## config.mk

```make
export PLATFORM = ihp-sg13g2
export DESIGN_NAME = uart_rx_fifo_flat
export DESIGN_NICKNAME = d
export VERILOG_FILES = /design/src/rtl/uart_pkg.sv /design/src/rtl/uart_rx_fifo_if.sv /design/src/rtl/uart_rx_fifo_mem.sv /design/src/rtl/uart_rx_fifo.sv /design/src/flat_wrapper.sv
export SDC_FILE = /design/constraint.sdc
export NUM_CORES = 1
export LEC_CHECK = 0
export BUFFER_PORTS_ARGS = -buffer_cell sg13g2_buf_4
export CORE_AREA = 24 24 260 169
export CTS_CLUSTER_DIAMETER = 40
export CTS_CLUSTER_SIZE = 5
export DETAILED_ROUTE_END_ITERATION = 12
export DIE_AREA = 0 0 284 193
export PLACE_DENSITY = 0.56
export SKIP_LAST_GASP = 1
export SYNTH_ARGS = -nofsm -noshare
export SYNTH_HDL_FRONTEND = slang
export SYNTH_SLANG_ARGS = --single-unit
```

## constraint.sdc

```tcl
create_clock -name clk -period 1.4 [get_ports clk]
set_clock_uncertainty 0.05 [all_clocks]
set_input_delay 0.14 -clock clk [delete_from_list [all_inputs] [get_ports clk]]
set_output_delay 0.14 -clock clk [all_outputs]
set_load 0.05 [all_outputs]
```

## src/rtl/uart_pkg.sv

```systemverilog
// Shared UART definitions: byte width, byte type and FIFO pointer-width helper.
// Used by both the RX and TX buffers.
package uart_pkg;

    localparam int unsigned UART_DATA_W = 8;

    typedef logic [UART_DATA_W-1:0] uart_byte_t;

    // Pointer width for a power-of-two FIFO of the given depth.
    function automatic int unsigned ptr_width(input int unsigned depth);
        return (depth > 1) ? $clog2(depth) : 1;
    endfunction

endpackage

```

## src/rtl/uart_rx_fifo_if.sv

```systemverilog
// Receiver-side and host-side signal bundle of the UART RX FIFO.
// The slave modport is the FIFO; the master modport is the receiver/host side.
interface uart_rx_fifo_if #(
    parameter int unsigned DEPTH = 16
);
    import uart_pkg::*;

    localparam int unsigned CW = ptr_width(DEPTH) + 1;

    uart_byte_t    rx_data;
    logic          rx_done;
    logic          rd_en;
    logic          clr_ovf;
    uart_byte_t    rd_data;
    logic          rd_valid;
    logic          empty;
    logic          full;
    logic [CW-1:0] count;
    logic          overflow;
    logic          level_irq;

    modport slave (
        input  rx_data, rx_done, rd_en, clr_ovf,
        output rd_data, rd_valid, empty, full, count, overflow, level_irq
    );

    modport master (
        output rx_data, rx_done, rd_en, clr_ovf,
        input  rd_data, rd_valid, empty, full, count, overflow, level_irq
    );

endinterface

```

## src/rtl/uart_rx_fifo_mem.sv

```systemverilog
// DEPTH x byte storage: synchronous write, synchronous registered read, no reset.
// Read returns the pre-write contents when both ports hit the same address.
module uart_rx_fifo_mem
    import uart_pkg::*;
#(
    parameter int unsigned DEPTH = 16,
    parameter int unsigned AW    = 4
) (
    input  logic          clk,
    input  logic          we,
    input  logic [AW-1:0] waddr,
    input  uart_byte_t    wdata,
    input  logic          re,
    input  logic [AW-1:0] raddr,
    output uart_byte_t    rdata
);

    uart_byte_t mem [DEPTH];

    always_ff @(posedge clk) begin
        if (we) begin
            mem[waddr] <= wdata;
        end
        if (re) begin
            rdata <= mem[raddr];
        end
    end

endmodule

```

## src/rtl/uart_rx_fifo.sv

```systemverilog
// Receive FIFO behind the UART receiver: edge-detected capture of rx_done,
// circular buffer with explicit count, sticky overflow and threshold interrupt.
module uart_rx_fifo
    import uart_pkg::*;
#(
    parameter int unsigned DEPTH  = 16,
    parameter int unsigned THRESH = 8
) (
    input logic           clk,
    input logic           rst_n,
    uart_rx_fifo_if.slave bus
);

    localparam int unsigned PW = ptr_width(DEPTH);
    localparam int unsigned CW = PW + 1;

    logic          rx_done_q;
    logic          armed_q;
    logic          wr;
    logic          push;
    logic          pop;
    logic          drop;
    logic          full_c;
    logic [PW-1:0] wptr_q;
    logic [PW-1:0] rptr_q;
    logic [CW-1:0] count_q;
    logic [CW-1:0] count_d;
    logic          overflow_q;
    logic          overflow_d;
    logic          rd_valid_q;
    logic          loaded_q;
    uart_byte_t    mem_rdata;

    always_comb begin
        wr         = 1'b0;
        push       = 1'b0;
        pop        = 1'b0;
        drop       = 1'b0;
        full_c     = 1'b0;
        count_d    = count_q;
        overflow_d = overflow_q;

        // armed_q masks the first post-reset cycle so a level held across reset is not an edge
        wr     = bus.rx_done & ~rx_done_q & armed_q;
        pop    = bus.rd_en & (count_q != '0);
        full_c = (count_q == CW'(DEPTH));
        push   = wr & (~full_c | pop);
        drop   = wr & full_c & ~pop;

        count_d = count_q + CW'(push) - CW'(pop);

        if (drop) begin
            overflow_d = 1'b1;
        end else if (bus.clr_ovf) begin
            overflow_d = 1'b0;
        end
    end

    always_ff @(posedge clk or negedge rst_n) begin
        if (!rst_n) begin
            rx_done_q  <= 1'b0;
            armed_q    <= 1'b0;
            wptr_q     <= '0;
            rptr_q     <= '0;
            count_q    <= '0;
            overflow_q <= 1'b0;
            rd_valid_q <= 1'b0;
            loaded_q   <= 1'b0;
        end else begin
            rx_done_q  <= bus.rx_done;
            armed_q    <= 1'b1;
            count_q    <= count_d;
            overflow_q <= overflow_d;
            rd_valid_q <= pop;
            if (push) begin
                wptr_q <= wptr_q + PW'(1);
            end
            if (pop) begin
                rptr_q   <= rptr_q + PW'(1);
                loaded_q <= 1'b1;
            end
        end
    end

    uart_rx_fifo_mem #(
        .DEPTH (DEPTH),
        .AW    (PW)
    ) u_mem (
        .clk   (clk),
        .we    (push),
        .waddr (wptr_q),
        .wdata (bus.rx_data),
        .re    (pop),
        .raddr (rptr_q),
        .rdata (mem_rdata)
    );

    // Storage has no reset, so read data reads as zero until the first pop after reset.
    assign bus.rd_data   = loaded_q ? mem_rdata : '0;
    assign bus.rd_valid  = rd_valid_q;
    assign bus.empty     = (count_q == '0);
    assign bus.full      = full_c;
    assign bus.count     = count_q;
    assign bus.overflow  = overflow_q;
    assign bus.level_irq = (count_q >= CW'(THRESH));

endmodule
```

## src/flat_wrapper.sv

```systemverilog
// flat-port wrapper written by rule: the top's interface ports become plain ports
module uart_rx_fifo_flat import uart_pkg::*;
#(
    parameter int unsigned DEPTH  = 16,
    parameter int unsigned THRESH = 8
)
  (clk, rst_n, bus_rx_data, bus_rx_done, bus_rd_en, bus_clr_ovf, bus_rd_data, bus_rd_valid, bus_empty, bus_full, bus_count, bus_overflow, bus_level_irq);
  uart_rx_fifo_if #(.DEPTH(DEPTH)) bus_i ();
  input logic clk;
  input logic rst_n;
  input wire logic [$bits(bus_i.rx_data)-1:0] bus_rx_data;
  input wire logic [$bits(bus_i.rx_done)-1:0] bus_rx_done;
  input wire logic [$bits(bus_i.rd_en)-1:0] bus_rd_en;
  input wire logic [$bits(bus_i.clr_ovf)-1:0] bus_clr_ovf;
  output wire logic [$bits(bus_i.rd_data)-1:0] bus_rd_data;
  output wire logic [$bits(bus_i.rd_valid)-1:0] bus_rd_valid;
  output wire logic [$bits(bus_i.empty)-1:0] bus_empty;
  output wire logic [$bits(bus_i.full)-1:0] bus_full;
  output wire logic [$bits(bus_i.count)-1:0] bus_count;
  output wire logic [$bits(bus_i.overflow)-1:0] bus_overflow;
  output wire logic [$bits(bus_i.level_irq)-1:0] bus_level_irq;
  assign bus_i.rx_data = bus_rx_data;
  assign bus_i.rx_done = bus_rx_done;
  assign bus_i.rd_en = bus_rd_en;
  assign bus_i.clr_ovf = bus_clr_ovf;
  assign bus_rd_data = bus_i.rd_data;
  assign bus_rd_valid = bus_i.rd_valid;
  assign bus_empty = bus_i.empty;
  assign bus_full = bus_i.full;
  assign bus_count = bus_i.count;
  assign bus_overflow = bus_i.overflow;
  assign bus_level_irq = bus_i.level_irq;
  uart_rx_fifo #(.DEPTH(DEPTH), .THRESH(THRESH)) u_core (.clk(clk), .rst_n(rst_n), .bus(bus_i));
endmodule
```

=== After elaboration in Yosys (flattened, before gate mapping) ===
Memory sizes are Yosys's and may differ from the RTL's. A register that Yosys moved wholly into a read port is not among the register bits.
Cells that the tools add are included.

* Register bits: 18
* RAM bits: 128
* Output and inout bits: 18
* Logic and storage cells: 33
* Memories: 1

{| class="wikitable"
|+ Memories
! name !! depth !! width !! read ports !! clocked after Yosys merged registers in !! wr ports !! RTL line !! text
|-
| u_core.u_mem.mem || 16 || 8 || 1 || 1 || 1 || uart_rx_fifo_mem.sv:18 || <nowiki>uart_byte_t mem [DEPTH];</nowiki>
|}

* Add/subtract/negate cells: 4
* Magnitude comparators: 1
* Eq/ne operators: 1
* Mux-type cells: 5
* Bitwise gates (word level): 10
* Reductions and logical operators: 3

{| class="wikitable"
|+ Operators by type and width
! cell !! number
|-
| $add 4x1->4 const B || 2
|-
| $mux 8 || 1
|-
| $and 1x1->1 || 6
|-
| $add 5x1->5 || 1
|-
| $eq 5x5->1 const B || 1
|-
| $ge 5x4->1 const B || 1
|-
| $logic_not 5->1 || 1
|-
| $reduce_bool 5->1 || 1
|-
| $sub 5x1->5 || 1
|-
| $mux 1 || 4
|-
| $not 1->1 || 3
|-
| $reduce_bool 2->1 || 1
|-
| $or 1x1->1 || 1
|}

=== Longest topological paths before layout ===
* Word-level depth: 6
* Mapped depth: 9
* Mapped depth without buffers: 5

=== Hierarchy ===
Synthesis repeated with hierarchy kept, for this count alone.

* Cells, all modules: 508
* Area, all modules: 13377.3 sq um

{| class="wikitable"
|+ By module, submodules not included
! module !! times used !! cells an instance !! area each (sq um) !! seq. area each (sq um)
|-
| uart_rx_fifo_mem || 1 || 420 || 11762.5 || 6662.5
|-
| uart_rx_fifo || 1 || 88 || 1614.8 || 881.8
|}

=== Least setup slack after synthesis ===
Ideal clock, no wire load.

* Path type: reg-to-reg
* From: register u_core.count_q[1], in the netlist u_core.bus.count[1]
* To: register u_core.u_mem.rdata[0] (read register of u_core.u_mem.mem)
* Library setup time: 0.138 ns
* Data arrival time: 1.186 ns
* Data required time: 1.212 ns
* Setup slack: 0.025 ns
* Cell stages (with the launch flop): 10
* Path buffers: 4
* Cells stage by stage: dfrbpq_1 > buf_8 > or4_1 > buf_4 > o21ai_1 > buf_4 > inv_4 > and2_1 > buf_4 > a221oi_1

* Longest elaborated chain between the ends: 2

{| class="wikitable"
|+ RTL lines
! element !! RTL line !! text
|-
| start: declaration || uart_rx_fifo.sv:26 || <nowiki>logic [CW-1:0] count_q;</nowiki>
|-
| start signal: assignment || uart_rx_fifo.sv:72 || <nowiki>count_q <= count_d;</nowiki>
|-
| $reduce_bool 5->1 || uart_rx_fifo.sv:45 || <nowiki>pop = bus.rd_en & (count_q != '0);</nowiki>
|-
| $and 1x1->1 || uart_rx_fifo.sv:45 ||
|-
| end: declaration || uart_rx_fifo_mem.sv:15 || <nowiki>output uart_byte_t rdata</nowiki>
|}

No other way between the ends.
A chain may end at the register's enable or synchronous reset.

=== Worst setup path after layout ===
* From: register u_core.wptr_q[2]
* To: memory u_core.u_mem.mem[7][7] (netlist name)

{| class="wikitable"
|+ RTL lines
! element !! RTL line !! text
|-
| start: declaration || uart_rx_fifo.sv:24 || <nowiki>logic [PW-1:0] wptr_q;</nowiki>
|-
| start signal: assignment || uart_rx_fifo.sv:76 || <nowiki>wptr_q <= wptr_q + PW'(1);</nowiki>
|-
| end: declaration || uart_rx_fifo_mem.sv:18 ||
|}

Straight into the memory's write port.

==> flow_summary_export.csv <==
group,metric,value,unit
placement,gp_congestion,0.460,
drt,routed_via_density,5.76,
job,maxCapViolations,0,
floorplan,die_height,193,µm
pwr,ir_drop,0.0142,V
yosys,ys_types,31,
finish,design_area,16500,µm²
timing,drv_fanout,1,
floorplan,initial_core_util,40.0,%
timing,worst_pin_slew,359,ps
clock_network,clockBufferDepth,3,
floorplan,ios,31,
drt,post_drt_wl_per_cell,31.7,µm
timing,fin_tns_setup,0,ps
worst_setup_path,critPathSlowestCell,"and4_1",
worst_setup_path,path_delay_family,"simple AND/OR/NAND/NOR gates",
yosys,synth-xor-area-share,1.21,%
finish,drive_gt1_share,14.9,%
worst_setup_path,cp.depth,3,
pwr,combPwrFrac,23.7,%
worst_setup_path,path_class,"flop to flop",
clock_network,ctsRootBufferMaster,"buf_8",
pwr,seq_power_share,48.0,%
finish,finalNonFillerCells,750,
pwr,p_int,13600,µW
timing,finalSetupViolations,0,
clock_network,clkTransAtPathRegs,30,ps
yosys,synth_simple_gate_area_share,5.61,%
global_routing,grt_max_degree,17,
floorplan,std_cell_rows,37,
worst_setup_path,r2r_start,"u_core.wptr_q[2]",
clock_network,cts.sink_count,154,
global_routing,grt.total_usage,5.83,%
placement,placed_cell_area,14800,µm²
timing,setup_ws,76.8,ps
clock_network,cts_made_buffers,49,
worst_hold_path,hold_path_class,"input port to flop",
timing,min_period,1320,ps
finish,syn_to_final_growth,24.8,%
pwr,p_sw_share,21.7,%
pwr,p_leak,1.16,µW
placement,portBuffers,30,
worst_setup_path,r2r_end,"u_core.u_mem.mem[7][7]",
worst_setup_path,path_buf_inv,0,
worst_setup_path,r2r_cells,3,
pwr,p_sw,3770,µW
global_routing,grt.overflow.total,0,
worst_setup_path,required,1600,ps
drt,vias,4321,
worst_setup_path,crit_path_start_kind,"flop",
placement,dpl.hpwl,17400,µm
finish,fin_nets,759,
yosys,synth_seq_cells,154,
finish,layout_common_cells,"dfrbpq_1, mux2_1, tiehi, buf_8, buf_1",
global_routing,grt_pass1_vias,4852,
yosys,synthMuxAreaShare,29.3,%
floorplan,die_x,284,µm
floorplan,nWellTaps,0,
finish,seq_area,7550,µm²
run_status,violations,"fanout limit",
floorplan,die_area,54800,µm²
clock_network,cts_setup_buffers,0,
yosys,seq_area_frac_synth,57.2,%
pwr,p_clk_share,28.3,%
worst_setup_path,crit_path_start,"u_core.wptr_q[2]",
drt,wl,23800,µm
yosys,synth-compound-area-share,1.58,%
drt,drtIter0Drc,165,
worst_setup_path,crit_end,"u_core.u_mem.mem[7][7]",
yosys,synth_area,13200,µm²
yosys,ys_warn_count,1,
drt,drc,0,
clock_network,cts_tree,"built",
placement,placedCellCount,686,
worst_setup_path,end_kind,"flop",
worst_setup_path,slowest_delay,450,ps
timing,timing.fmax,756,MHz
finish,layout_commonest_cell,"dfrbpq_1",
yosys,avgSynthCellArea,25.8,µm²
drt,ant_nets,0,
global_routing,antenna_found_initial,0,
worst_setup_path,cp_data_arrival_time,1520,ps
timing,holdWs,82.4,ps
drt,dr.pass1.iters,4,
timing,period_share,94.5,%
finish,diodes,0,
worst_setup_path,r2r_slack,80,ps
timing,rsz0062_at_grt,"false",
timing,final_hold_viol_count,0,
worst_setup_path,critPathMaxFanout,8,
clock_network,htree_levels,5,
global_routing,grt_pass1_wl,36000,µm
finish,fillerInstances,1750,
run_status,status,"finished with violations",
pwr,p_per_area,1060,nW/µm²
floorplan,coreArea,33000,µm²
worst_setup_path,path_cells,"nor2b_1, and4_1, mux2_1",
yosys,synthCells,512,
timing,maxSlewHeadroom,85.7,%
timing,slew_violations,0,
yosys,synth_comb_area_leader,"multiplexers",
yosys,synth_flop_cell,"dfrbpq_1",
placement,place_ws,23.9,ps
finish,multi_input_area,4970,µm²
clock_network,clk_latency,360,ps
## flip-flops by register name (all words and copies together), names as in the netlist
signal               count
u_core.u_mem.mem       128
u_core.u_mem.rdata       8
u_core.bus.count         5
u_core.rptr_q            4
u_core.wptr_q            4
u_core.armed_q           1
u_core.bus.overflow      1
u_core.bus.rd_valid      1
u_core.loaded_q          1
u_core.rx_done_q         1
## area by class of cell
cell class / instances / area share (%)
clock inverters: 6 / 0.198
inverters: 10 / 0.364
flip-flops and latches: 154 / 45.8
tie cells: 137 / 6.04
multi-input cells: 287 / 30.2
clock buffers: 49 / 9.13
repair buffers: 107 / 8.25
## routing by layer
layer / GRT usage, % / wire [µm]
Metal2: 13.3 / 12200
Metal4: 0.0240 / 189
Metal5: 0 / 0
Metal3: 10.4 / 11400
## power by group through the flow
stage	clock (µW)	sequential (µW)	combinational, µW
floorplan	0	8260	3170
global placement	0	8380	4070
detailed placement	0	8420	4110
CTS	4980	8370	4160
global route	5190	8480	4400
finish	4930	8360	4120
## kinds of logic (layout without fill, tap and decap cells)
family,Yosys count,after routing
AO/OA/AOI/OAI,18,18
XOR/XNOR,11,11
buffers and inverters,70,172
flip-flops,154,154
multiplexers,181,181
other,1,137
AND/OR/NAND/NOR,77,77
## worst reg2reg max path, stage by stage, from the launching register on
cell and delay (ps):
dfrbpq_1 240, nor2b_1 230, and4_1 450, mux2_1 240
## worst min path at each step
stage                              start                      end  slack, ps  cells after the start
final                     bus_rx_data[7]  u_core.u_mem.mem[14][7]         80                      3
after global routing      bus_rx_data[7]  u_core.u_mem.mem[12][7]         80                      3
after CTS                 bus_rx_data[7]  u_core.u_mem.mem[14][7]         70                      3
after detailed placement     bus_rx_done         u_core.rx_done_q        190                      1
after global placement       bus_rx_done         u_core.rx_done_q        190                      1
after floorplan              bus_rx_done         u_core.rx_done_q        120                      0
## synthesized netlist by cell type, types with 2 or more instances
cell | n | area (µm²)
nand4_1 | 2 | 21.8
and2_1 | 13 | 118
nor3_1 | 8 | 72.6
nand2_1 | 4 | 29.0
nand3_1 | 16 | 145
a221oi_1 | 7 | 102
buf_1 | 23 | 167
nand3b_1 | 4 | 50.8
mux4_1 | 29 | 1100
nor2b_1 | 13 | 118
xnor2_1 | 8 | 116
inv_1 | 9 | 49.0
dfrbpq_1 | 154 | 7540
buf_2 | 20 | 181
nor2_1 | 7 | 50.8
nand2b_1 | 2 | 18.1
buf_8 | 2 | 47.2
xor2_1 | 3 | 43.5
o21ai_1 | 2 | 18.1
and4_1 | 4 | 58.1
mux2_1 | 152 | 2760
a21oi_1 | 7 | 63.5
buf_4 | 15 | 218
## what timing repair did
item	in CTS	in global routing
hold endpoints to repair	14	0
resized for setup	0	3
endpoints found under the setup margin	0	14
hold buffers	9	0
## per-stage QoR
step                      util [%]  power (µW)
final                         50.0       17400
after global routing          50.0       18100
after CTS                     49.9       17500
after detailed placement      44.8       12500
after global placement        44.8       12400
after floorplan                  -       11400
Power figures use the tool's default switching activity.
